`config.mk`:
```
export PLATFORM = asap7
export DESIGN_NAME = strobe_capture_fifo
export DESIGN_NICKNAME = d
export VERILOG_FILES = /design/src/rtl/strobe_cap_pkg.sv /design/src/rtl/cap_fifo_core.sv /design/src/rtl/strobe_capture_fifo.sv
export SDC_FILE = /design/constraint.sdc
export NUM_CORES = 1
export LEC_CHECK = 0
export BUFFER_PORTS_ARGS = -buffer_cell BUFx2_ASAP7_75t_R
export CORE_MARGIN = 3
export CORE_UTILIZATION = 30
export CORNER = BC
export DETAILED_ROUTE_END_ITERATION = 8
export PLACE_DENSITY = 0.53
export SKIP_CTS_REPAIR_TIMING = 1
export SYNTH_ARGS = -nofsm -noshare
export SYNTH_HDL_FRONTEND = slang
export SYNTH_SLANG_ARGS = --single-unit
```
`constraint.sdc`:
```
# times in ps, capacitances in fF
create_clock -name clk -period 220 [get_ports clk]
set_clock_uncertainty 20 [all_clocks]
set_input_delay 44 -clock clk [delete_from_list [all_inputs] [get_ports clk]]
set_output_delay 44 -clock clk [all_outputs]
set_load 0.5 [all_outputs]
```
`src/rtl/strobe_cap_pkg.sv`:
```
// Shared types and helpers for the strobe capture FIFO.
//   DW_DEFAULT / DEPTH_DEFAULT : default data width and FIFO depth
//   entry_t                    : stored word, secure tag plus data
//   lvl_w()                    : occupancy counter width for a given depth
package strobe_cap_pkg;

    localparam int unsigned DW_DEFAULT    = 32;
    localparam int unsigned DEPTH_DEFAULT = 4;

    typedef struct packed {
        logic                  secure;
        logic [DW_DEFAULT-1:0] data;
    } entry_t;

    // One extra bit so that level can represent DEPTH itself.
    function automatic int unsigned lvl_w(input int unsigned depth);
        return $clog2(depth) + 1;
    endfunction

endpackage

```
`src/rtl/cap_fifo_core.sv`:
```
// Generic first-word-fall-through FIFO.
//   clk_i, rst_ni : clock, asynchronous active-low reset
//   clr_i         : synchronous flush, wins over push/pop
//   push_i        : write wdata_i; ignored when full unless a pop happens in the same cycle
//   pop_i         : consume the head word; ignored when empty
//   rdata_o       : head word (raw storage, caller qualifies with empty_o)
//   full_o        : level == DEPTH
//   empty_o       : level == 0
//   level_o       : current occupancy
module cap_fifo_core
    import strobe_cap_pkg::*;
#(
    parameter int unsigned DEPTH = DEPTH_DEFAULT,
    parameter type         T     = entry_t
) (
    input  logic                      clk_i,
    input  logic                      rst_ni,
    input  logic                      clr_i,
    input  logic                      push_i,
    input  logic                      pop_i,
    input  T                          wdata_i,
    output T                          rdata_o,
    output logic                      full_o,
    output logic                      empty_o,
    output logic [lvl_w(DEPTH)-1:0]   level_o
);

    localparam int unsigned PtrW = $clog2(DEPTH);
    localparam int unsigned LvlW = lvl_w(DEPTH);

    T                mem_q [DEPTH];
    logic [PtrW-1:0] wr_ptr_q, wr_ptr_d;
    logic [PtrW-1:0] rd_ptr_q, rd_ptr_d;
    logic [LvlW-1:0] level_q, level_d;

    logic push_ok;
    logic pop_ok;

    assign full_o  = (level_q == LvlW'(DEPTH));
    assign empty_o = (level_q == '0);
    assign level_o = level_q;
    assign rdata_o = mem_q[rd_ptr_q];

    // At full a simultaneous pop frees the slot the push writes into.
    assign pop_ok  = pop_i & ~empty_o;
    assign push_ok = push_i & (~full_o | pop_ok);

    always_comb begin
        wr_ptr_d = wr_ptr_q;
        rd_ptr_d = rd_ptr_q;
        level_d  = level_q;
        if (clr_i) begin
            wr_ptr_d = '0;
            rd_ptr_d = '0;
            level_d  = '0;
        end else begin
            if (push_ok) begin
                wr_ptr_d = wr_ptr_q + PtrW'(1);
            end
            if (pop_ok) begin
                rd_ptr_d = rd_ptr_q + PtrW'(1);
            end
            unique case ({push_ok, pop_ok})
                2'b10:   level_d = level_q + LvlW'(1);
                2'b01:   level_d = level_q - LvlW'(1);
                default: level_d = level_q;
            endcase
        end
    end

    always_ff @(posedge clk_i or negedge rst_ni) begin
        if (!rst_ni) begin
            wr_ptr_q <= '0;
            rd_ptr_q <= '0;
            level_q  <= '0;
        end else begin
            wr_ptr_q <= wr_ptr_d;
            rd_ptr_q <= rd_ptr_d;
            level_q  <= level_d;
        end
    end

    // Storage is deliberately left unreset; readers gate it with empty_o.
    always_ff @(posedge clk_i) begin
        if (push_ok && !clr_i) begin
            mem_q[wr_ptr_q] <= wdata_i;
        end
    end

endmodule

```
`src/rtl/strobe_capture_fifo.sv`:
```
// Captures single-cycle source strobes into a FWFT FIFO and forwards them over valid/ready.
//   clk, rst1   : clock, asynchronous active-low reset
//   status      : source not ready; strobes seen while high are protocol errors
//   strobe      : source data-valid pulse; only the first cycle of a high run is captured
//   secure_out  : secure tag sampled with strobe
//   data        : source data word
//   clr         : synchronous flush of FIFO and sticky flags
//   out_ready   : sink accepts the head word
//   out_valid   : head word available
//   out_data    : head word, zero while empty
//   out_secure  : secure tag of the head word, zero while empty
//   level       : current occupancy
//   overflow    : sticky, a word was dropped at full
//   proto_err   : sticky, strobe while busy or strobe held longer than one cycle
module strobe_capture_fifo
    import strobe_cap_pkg::*;
#(
    parameter int unsigned DEPTH       = DEPTH_DEFAULT,
    parameter int unsigned DW          = DW_DEFAULT,
    parameter int unsigned SECURE_MASK = 1
) (
    input  logic                    clk,
    input  logic                    rst1,
    input  logic                    status,
    input  logic                    strobe,
    input  logic                    secure_out,
    input  logic [DW-1:0]           data,
    input  logic                    clr,
    input  logic                    out_ready,
    output logic                    out_valid,
    output logic [DW-1:0]           out_data,
    output logic                    out_secure,
    output logic [lvl_w(DEPTH)-1:0] level,
    output logic                    overflow,
    output logic                    proto_err
);

    typedef struct packed {
        logic          secure;
        logic [DW-1:0] data;
    } cap_entry_t;

    logic       prev_strobe_q;
    logic       overflow_q, overflow_d;
    logic       proto_err_q, proto_err_d;

    logic       push;
    logic       pop;
    logic       strobe_err;
    logic       fifo_full;
    logic       fifo_empty;
    cap_entry_t wr_entry;
    cap_entry_t head;

    assign push       = strobe & ~prev_strobe_q & ~status;
    assign strobe_err = strobe & (status | prev_strobe_q);
    assign pop        = out_valid & out_ready;

    assign wr_entry.secure = secure_out;
    assign wr_entry.data   = data;

    cap_fifo_core #(
        .DEPTH (DEPTH),
        .T     (cap_entry_t)
    ) u_fifo (
        .clk_i   (clk),
        .rst_ni  (rst1),
        .clr_i   (clr),
        .push_i  (push),
        .pop_i   (pop),
        .wdata_i (wr_entry),
        .rdata_o (head),
        .full_o  (fifo_full),
        .empty_o (fifo_empty),
        .level_o (level)
    );

    always_comb begin
        overflow_d  = overflow_q;
        proto_err_d = proto_err_q;
        if (clr) begin
            overflow_d  = 1'b0;
            proto_err_d = 1'b0;
        end else begin
            if (push && fifo_full && !pop) begin
                overflow_d = 1'b1;
            end
            if (strobe_err) begin
                proto_err_d = 1'b1;
            end
        end
    end

    always_ff @(posedge clk or negedge rst1) begin
        if (!rst1) begin
            prev_strobe_q <= 1'b0;
            overflow_q    <= 1'b0;
            proto_err_q   <= 1'b0;
        end else begin
            prev_strobe_q <= strobe;
            overflow_q    <= overflow_d;
            proto_err_q   <= proto_err_d;
        end
    end

    // Empty storage may hold stale, possibly secure, words: zeroing the data whenever nothing is
    // valid covers the secure-mask case too, so SECURE_MASK has no further effect here.
    logic unused_secure_mask;
    assign unused_secure_mask = SECURE_MASK[0];

    assign out_valid  = ~fifo_empty;
    assign out_data   = out_valid ? head.data : '0;
    assign out_secure = out_valid & head.secure;
    assign overflow   = overflow_q;
    assign proto_err  = proto_err_q;

endmodule

```
==> results of run 1 <==
[power groups by stage]
stage,clock network (mW),logic [mW],registers [mW]
floorplan,0,0.383,1.19
CTS,1.21,0.486,1.16
global route,1.24,0.562,1.17
detailed placement,0,0.483,1.19
global placement,0,0.484,1.19
finish,1.20,0.534,1.16
[per-layer routing]
metal / part of all wire [%] / vias to the layer above / wire length [um]
M6: 0 / 0 / 0
M2: 41 / 4637 / 1210
M7: 0 / - / 0
M3: 47 / 411 / 1380
M4: 7.3 / 82 / 212
M1: - / 3287 / -
M5: 3.9 / 6 / 114
[sequential cells by signal, summed over array words and instances (netlist names)]
register         cells
overflow             1
u_fifo.rd_ptr_q      2
u_fifo.level_o       3
u_fifo.wr_ptr_q      2
proto_err            1
prev_strobe_q        1
u_fifo.mem_q       132
[stage by stage]
step / worst slack, ps / hold slack, ps / total power [mW] / util, % / area (um^2)
after floorplan: 11.9 / 7.10 / 1.57 / - / 106
after global routing: -73.7 / 2.13 / 2.97 / 37.6 / 129
after detailed placement: 0.801 / 15.9 / 1.68 / 33.5 / 115
final: -65.0 / 5.72 / 2.90 / 37.6 / 129
after global placement: 1.13 / 15.7 / 1.68 / 33.5 / 115
after CTS: -67.1 / -41.0 / 2.86 / 35.3 / 122
[Yosys cell counts (all sizes together)]
cell,count,area [um^2]
AO211,1,0.233
OR4,70,7.16
AO31,2,0.467
OA21,101,10.3
AND2,6,0.525
AOI221,2,0.408
DFFASRHQN,10,3.79
OR3,5,0.437
OR5,3,0.379
DFFHQN,132,38.5
OA211,66,7.70
NOR2,1,0.0875
NAND2,67,5.86
OA31,1,0.219
AO32,1,0.117
AND4,67,6.85
TIEHI,1,0.0437
AND5,3,0.700
XNOR2,2,0.321
OR2,2,0.175
NAND3,1,0.160
BUF,83,7.28
OAI21,2,0.233
AND3,6,0.525
AOI21,2,0.233
AO21,68,6.79
INV,145,6.46
[cells by family after synthesis]
group / Yosys count / share of synthesized area, %
compound gates: 246 / 25.2
simple gates: 231 / 21.6
buf+inv: 228 / 13.0
flops: 142 / 39.9
xor+xnor: 2 / 0.303
other cells: 1 / 0.0413
[layout make-up]
type | count | area, um^2 | area share, %
inverters | 145 | 6.47 | 5.01
clock buffers | 29 | 6.15 | 4.76
well taps | 136 | 3.97 | 3.07
tie cells | 10 | 0.437 | 0.339
flip-flops and latches | 142 | 42.3 | 32.7
multi-input cells | 479 | 50.0 | 38.7
repair buffers | 225 | 19.6 | 15.2
clock inverters | 3 | 0.248 | 0.192
[worst min-delay path by stage]
stage | to | slack (ps) | depth (start not counted)
after floorplan | overflow | 7 | 0
after detailed placement | u_fifo.mem_q[2][18] | 16 | 1
after global placement | u_fifo.mem_q[2][18] | 16 | 1
after global routing | u_fifo.mem_q[3][18] | 2 | 4
final | prev_strobe_q | 6 | 5
after CTS | proto_err | -41 | 1
[critical path: stages, from the launching register on]
cell and delay (ps):
DFFASRHQNx1 45, BUFx6f 19, BUFx6f 21, NAND2x1 8, OA211x2 26, OA21x2 17, BUFx2 13
[placed cells by master (no fill, tap or decap), types with 3 or more instances in the layout]
cell type	n
AO21x1	10
DFFASRHQNx1	10
OA21x2	101
NAND2x1	67
BUFx12	4
INVx1	140
BUFx10	17
BUFx4f	5
BUFx3	43
AND2x2	6
AND4x1	66
BUFx24	3
INVx3	6
AO21x2	58
OA211x2	66
OR4x1	69
AND3x1	5
DFFHQNx1	132
BUFx2	149
OR3x1	5
TIEHIx1	10
BUFx6f	30
==> run summary, run 1 <==
worst path arrival time: 221 ps
post-synthesis sequential area ratio: 39.9%
R2R Path End: u_fifo.mem_q[1][14]
Worst Setup SP: u_fifo.rd_ptr_q[0]
M2 Resource Use GR: 12.3%
internal power: 2.20 mW
Max Slew Vio Count: 0
fin nets: 1059
M3 usage: 10.3%
Switching Share: 24.1%
pwr dens: 22500 nW/um^2
GR peak layer: M2
Seq pwr share: 40.1%
GR Util M4: 1.78%
GPL Wtd Cong: 0.541
Clock Power Share: 41.5%
CTS H-tree lvls: 4
core area: 344 um^2
Tightest Hold Check Type: in2async
Ys Warns: 1
CP endpoint kind: output pin
PortBufs: 77
status: finished, violations left
RSZ-0062 raised after global routing: true
worst setup slack after layout: -65.0 ps
R2R Setup Slk: -10 ps
CTS Sinks: 142
share of layout cells above drive strength 1: 49.3%
Clk Latency, worst-skew pair: 63 ps
CTS Buf Count: 17
Final Cycle Share: 130%
FILL cells: 1736
Root Buffer: BUFx4
Area growth syn-to-layout: 21.9%
Static Leak: 90.6 nW
launch point of the worst reg-to-reg path: u_fifo.level_o[0]
first-pass GRT wire length: 4210 um
Routed WL: 2920 um
Pre-antenna DRT Iters: 4
#FFs+latches synth: 142
Inst Count DP: 1046
max_cap viols: 0
gr usage total: 5.47%
DRC: 0
post-route ant nets: 0
initial core utilization: 30.8%
Via Count: 8423
register clock-pin slew on the reported worst setup and hold paths: 13 ps
Worst slew margin: 80.2%
Die ar.: 615 um^2
drt via density: 7.21
vias in the first global route: 7226
Final setup violation count: 128
Worst setup SP type: flop
Final Hold Viols: 0
f_max: 3510 MHz
Post-Syn Instances: 850
Final TNS setup: -2373 ps
CTS Buffer Depth: 2
TritonCTS clock tree: built
Die Ht: 24.8 um
largest net degree at the start of global routing: 47
Ant. Diodes: 0
Slew @ Worst Pin: 63.3 ps
WL/cell: 2.50 um
GRT overflow: 0
Netlist Area Pre-Place: 106 um^2
CP Data Required Time: 156 ps
Yosys cell types: 37
maximum VDD drop: 6.50 mV
Ports: 78
crit path to: out_data[26]
Switch Pwr: 0.699 mW
failing checks: negative setup slack
Initial DRC Count: 162
die width: 24.8 um
HPWL after DPL: 1880 um
r2r worst-path depth: 7
Site Rows: 68
Tmin final: 285 ps
Mean Syn Cell Area: 0.125 um^2
Final Non-Filler Cells: 1169
Worst Path Max Fanout: 18
Comb pwr share: 18.4%
Crit Path Category: reg2out
No activity file was read; power rests on OpenSTA's default activity.
==> run 2: changes to the inputs <==
- CORE_ASPECT_RATIO: default -> 1.2
==> run 2 against run 1 <==
- the flow still finishes with violations (negative setup slack)
- via count decreased by 0.30%
- total power rose by 0.26%
- count of clock-buffer cells in the layout decreased by 2
- sequential power hardly changed
- die area up 0.16%
- critical path type unchanged
- critical endpoint is now out_data[5]
==> run summary, run 2 (synthesized netlist as in run 1, its figures left out) <==
GRT overflow: 0 (unchanged)
Die ar.: 616 um^2 (+0.16%)
Final Cycle Share: 131% (+1.6 points)
register area: 42.3 um^2 (unchanged)
most frequent cells in the layout: INVx1, BUFx2, DFFHQNx1
TritonCTS clock tree: built
Die Ht: 26.6 um (+7.2%)
Seq pwr share: 40.0% (about the same)
HPWL after DPL: 1870 um (-0.50%)
Worst Setup SP: u_fifo.rd_ptr_q[0]
crit path cell chain: BUFx6f -> BUFx12f -> BUFx12f -> NAND2x2 -> OA211x2 -> OA21x2 -> BUFx3
Max Slew Vio Count: 0 (unchanged)
status: finished, violations left
Worst slew margin: 77.3% (-2.9 points)
die width: 23.2 um (-6.6%)
Pre-antenna DRT Iters: 4 (unchanged)
Switch Pwr: 0.710 mW (+1.6%)
Worst Path Max Fanout: 8 (-10)
failing checks: negative setup slack
largest stage delay on the critical path: 42 ps (-3 ps)
Top delay family on crit path: buffers and inverters
cell mode on critical path: BUFx12f
initial core utilization: 30.6% (-0.23 points)
CTS H-tree lvls: 4 (unchanged)
number of flip-flops in the largest register: 132 (unchanged)
Tmin final: 289 ps (+3.63 ps)
multi-input logic area: 50.3 um^2 (+0.44%)
Final TNS setup: -2290 ps (+83.8 ps)
CTS Sinks: 142 (unchanged)
most common cell after layout, fill and taps aside: INVx1
gr usage total: 5.40% (-0.068 points)
post-route ant nets: 0 (unchanged)
Tightest Hold Check Type: in2reg
pwr dens: 22000 nW/um^2 (-2.1%)
Clk Latency, worst-skew pair: 63 ps (about the same)
Via Count: 8398 (-0.30%)
Switching Share: 24.4% (+0.31 points)
CP endpoint kind: output pin
Final Hold Viols: 0 (unchanged)
worst path arrival time: 225 ps (+4 ps)
first-pass GRT wire length: 4160 um (-1.1%)
internal power: 2.20 mW (-0.16%)
Comb pwr share: 19.5% (+1.1 points)
Clock Power Share: 40.5% (-1.0 points)
Inst Count DP: 1064 (+1.7%)
Site Rows: 75 (+10%)
Final Non-Filler Cells: 1194 (+2.1%)
DRC: 0 (unchanged)
PortBufs: 77 (unchanged)
hold slack: 2.68 ps (-3.03 ps)
CP Data Required Time: 156 ps (about the same)
Slew @ Worst Pin: 72.6 ps (+9.37 ps)
RSZ-0062 raised after global routing: true
drt via density: 7.03 (-2.4%)
fin nets: 1071 (+1.1%)
Static Leak: 96.1 nW (+6.1%)
GPL Wtd Cong: 0.527 (-2.5%)
worst setup slack after layout: -68.7 ps (-3.63 ps)
maximum VDD drop: 7.13 mV (+9.6%)
Final setup violation count: 56 (-56%)
share of layout cells above drive strength 1: 50.3% (+1.0 points)
Area growth syn-to-layout: 24.9%
WL/cell: 2.48 um (-0.69%)
core area: 347 um^2 (+0.76%)
Root Buffer: BUFx4
CTS Buffer Depth: 2 (unchanged)
f_max: 3460 MHz (-1.3%)
max_cap viols: 0 (unchanged)
launch point of the worst reg-to-reg path: u_fifo.level_o[0]
Worst setup SP type: flop
FILL cells: 1811 (+4.3%)
Worst Hold Launch: data[10]
register clock-pin slew on the reported worst setup and hold paths: 13 ps (about the same)
Bufs and invs on worst path: 4 (+1)
CTS Buf Count: 17 (unchanged)
slowest stage cell, crit path: DFFASRHQNx1
largest net degree at the start of global routing: 37 (-21%)
Final Instance Area: 132 um^2 (+2.4%)
Ant. Diodes: 0 (unchanged)
Ports: 78 (unchanged)
vias in the first global route: 7234 (+0.11%)
Reg with most FFs: u_fifo.mem_q
Routed WL: 2970 um (+1.4%)
Initial DRC Count: 153 (-5.6%)
Crit Path Category: reg2out
Placement Cell Area: 116 um^2 (+0.76%)
-- run 2: changes by cell type in the layout (fill, tap and decap cells not counted), sizes merged --
| cell | before | now |
|---|---|---|
| BUF | 254 | 264 |
| INV | 148 | 149 |
-- run 2: final timing paths --
path	cells after the start	end	slack (ps)
min	4	u_fifo.mem_q[0][10]	3
max	7	out_data[5]	-69
min in group asynchronous	5	u_fifo.rd_ptr_q[1]	8
max reg2reg	6	u_fifo.mem_q[1][10]	-4
min reg2reg	1	u_fifo.mem_q[2][18]	16
max in group asynchronous	5	u_fifo.level_o[1]	157
-- run 2: layout make-up --
class / count / area share [%]
Multi-Input combinational cell: 479 / 38.0
Sequential cell: 142 / 31.9
Timing Repair Buffer: 237 / 16.9
Inverter: 145 / 4.89
Clock buffer: 27 / 4.45
Tap cell: 150 / 3.30
Tie cell: 10 / 0.330
Clock inverter: 4 / 0.242
-- run 2: worst register-to-register path, stage delays in order (launching register included) --
cell and delay [ps]:
DFFASRHQNx1 54, BUFx3 21, INVx4 7, OR4x2 40
BUFx6f 23, AND4x1 36, AO21x2 17
-- run 2: power groups by stage --
stage | logic [mW] | clock network, mW | registers [mW]
final | 0.568 | 1.18 | 1.16
after global routing | 0.597 | 1.22 | 1.17
after CTS | 0.487 | 1.19 | 1.17
after detailed placement | 0.484 | 0 | 1.19
after global placement | 0.484 | 0 | 1.19
after floorplan | 0.383 | 0 | 1.19
-- run 2: routing by layer --
layer / vias to the layer above / global-route usage [%] / routed length (um)
M1: 3311 / - / -
M2: 4668 / 11.8 / 1200
M3: 368 / 10.5 / 1410
M4: 51 / 2.58 / 288
M5: 0 / 1.41 / 66
M6: 0 / 0 / 0
M7: - / 0 / 0
-- run 2: metrics by stage --
step	power, mW	worst slack, ps	utilization [%]
global route	2.99	-77.2	38.2
floorplan	1.57	11.9	-
detailed placement	1.68	1.83	33.5
finish	2.91	-68.7	38.2
global placement	1.68	2.32	33.5
CTS	2.84	-70.2	35.3
==> run 3: changes to the inputs <==
- CTS_BUF_LIST: default -> BUFx8_ASAP7_75t_R BUFx16f_ASAP7_75t_R
- HOLD_SLACK_MARGIN: default -> 10.0
==> run 3 against run 2 <==
- the flow still finishes with violations (negative setup slack)
- setup slack better by 3.5 ps
- register-to-register slack worse by 2 ps
- maximum frequency up 1.2%
- cell count rose by 1.8%
- non-clock buffer count increased by 22
- die area did not move
==> run summary, run 3 (synthesized netlist as in run 1, its figures left out) <==
Worst setup SP type: flop
Site Rows: 75 (unchanged)
total design power: 3.16 mW (+8.6%)
Final Cycle Share: 130% (-1.6 points)
Root Buffer: BUFx8
fin nets: 1093 (+2.1%)
hold slack: 10.4 ps (+7.71 ps)
Crit Path Category: reg2out
Switching Share: 24.2% (-0.17 points)
Final Hold Viols: 0 (unchanged)
max_cap viols: 0 (unchanged)
Die ar.: 616 um^2 (unchanged)
vias in the first global route: 7247 (+0.18%)
Tmin final: 285 ps (-3.52 ps)
FILL cells: 1816 (+0.28%)
failing checks: negative setup slack
register clock-pin slew on the reported worst setup and hold paths: 11 ps (-2 ps)
worst path arrival time: 221 ps (-4 ps)
status: finished, violations left
Worst slew margin: 77.1% (-0.17 points)
f_max: 3510 MHz (+1.2%)
crit path cell chain: BUFx6f -> BUFx3 -> BUFx3 -> NAND2x1 -> OA211x2 -> OA21x2 -> BUFx2
Tightest Hold Check Type: in2async
Max Slew Vio Count: 0 (unchanged)
CTS Sinks: 142 (unchanged)
DRC: 0 (unchanged)
Slew @ Worst Pin: 73.2 ps (+0.551 ps)
largest stage delay on the critical path: 42 ps (about the same)
Die Ht: 26.6 um (unchanged)
Clock Power Share: 44.9% (+4.4 points)
Final Non-Filler Cells: 1216 (+1.8%)
M4 Wirelength: 294 um (+2.1%)
initial core utilization: 30.6% (unchanged)
Placement Cell Area: 116 um^2 (unchanged)
CTS H-tree lvls: 4 (unchanged)
share of layout cells above drive strength 1: 51.1% (+0.84 points)
wl on M2: 1230 um (+3.0%)
most common cell after layout, fill and taps aside: BUFx2
Area growth syn-to-layout: 28.4%
CP Data Required Time: 156 ps (about the same)
worst setup slack after layout: -65.2 ps (+3.52 ps)
WL M3: 1450 um (+2.7%)
Worst Path Max Fanout: 5 (-3)
GRT overflow: 0 (unchanged)
HPWL after DPL: 1870 um (unchanged)
Ant. Diodes: 0 (unchanged)
Seq pwr share: 37.0% (-3.0 points)
CTS Buffer Depth: 2 (unchanged)
post-route ant nets: 0 (unchanged)
gr usage total: 5.43% (+0.028 points)
Switch Pwr: 0.766 mW (+7.8%)
PortBufs: 77 (unchanged)
Inst Count DP: 1064 (unchanged)
CP endpoint kind: output pin
final core utilization: 39.3% (+1.1 points)
Ports: 78 (unchanged)
Worst Setup SP: u_fifo.rd_ptr_q[0]
drt via density: 7.04 (+0.16%)
pwr dens: 23200 nW/um^2 (+5.6%)
Clk Latency, worst-skew pair: 60 ps (-3 ps)
maximum VDD drop: 9.87 mV (+39%)
Comb pwr share: 18.1% (-1.4 points)
Bufs and invs on worst path: 4 (unchanged)
Final setup violation count: 129 (+130%)
GPL Wtd Cong: 0.527 (unchanged)
Top delay family on crit path: buffers and inverters
largest net degree at the start of global routing: 37 (unchanged)
cell mode on critical path: BUFx3
most frequent cells in the layout: BUFx2, INVx1, DFFHQNx1
RSZ-0062 raised after global routing: true
Initial DRC Count: 178 (+16%)
internal power: 2.39 mW (+8.8%)
launch point of the worst reg-to-reg path: u_fifo.level_o[0]
die width: 23.2 um (unchanged)
first-pass GRT wire length: 4170 um (+0.26%)
Final TNS setup: -2297 ps (-7.38 ps)
slowest stage cell, crit path: DFFASRHQNx1
Pre-antenna DRT Iters: 4 (unchanged)
TritonCTS clock tree: built
WL/cell: 2.51 um (+1.1%)
Final Instance Area: 136 um^2 (+2.8%)
Routed WL: 3050 um (+3.0%)
Via Count: 8566 (+2.0%)
core area: 347 um^2 (unchanged)
CTS Buf Count: 17 (unchanged)
pre-CTS WS: 1.83 ps (unchanged)
number of flip-flops in the largest register: 132 (unchanged)
Reg with most FFs: u_fifo.mem_q
Static Leak: 101 nW (+4.6%)
-- run 3: cell types whose count changed in the layout (fill, tap and decap cells not counted), sizes merged --
cell and delta:
BUF +20, INV +2
-- run 3: path summary, 6_finish.rpt --
path | slack [ps] | endpoint | cells after the start
setup / recovery | -65 | out_data[31] | 7
hold / removal | 10 | overflow | 5
setup reg to reg | -6 | u_fifo.mem_q[2][23] | 6
hold reg to reg | 16 | u_fifo.mem_q[2][18] | 1
max in group asynchronous | 152 | u_fifo.wr_ptr_q[1] | 5
min in group clk | 11 | u_fifo.mem_q[3][17] | 4
-- run 3: area by class of cell --
| cell class | instances | area, um^2 | area share, % |
|---|---|---|---|
| clock buffers | 25 | 7.29 | 5.36 |
| clock inverters | 6 | 0.423 | 0.311 |
| inverters | 145 | 6.47 | 4.76 |
| multi-input cells | 479 | 50.2 | 36.9 |
| flip-flops and latches | 142 | 42.3 | 31.1 |
| well taps | 150 | 4.37 | 3.21 |
| tie cells | 10 | 0.437 | 0.321 |
| repair buffers | 259 | 24.6 | 18.1 |
-- run 3: power groups by stage --
stage	Sequential [mW]	Clock, mW	Combinational (mW)
detailed placement	1.19	0	0.484
global placement	1.19	0	0.484
finish	1.17	1.42	0.573
CTS	1.17	1.43	0.487
floorplan	1.19	0	0.383
global route	1.17	1.46	0.602
-- run 3: metal layers --
| layer | part of all wire [%] | vias to the layer above | global-route usage, % |
|---|---|---|---|
| M1 | - | 3355 | - |
| M2 | 40 | 4741 | 11.8 |
| M3 | 48 | 418 | 10.5 |
| M4 | 9.6 | 52 | 2.63 |
| M5 | 2.4 | 0 | 1.50 |
| M6 | 0 | 0 | 0 |
| M7 | 0 | - | 0 |
-- run 3: worst register-to-register path: stages (launching register included) --
cell	delay, ps
DFFASRHQNx1	53
BUFx3	21
INVx4	7
OR4x2	43
AND5x2	31
BUFx3	22
OA21x2	23
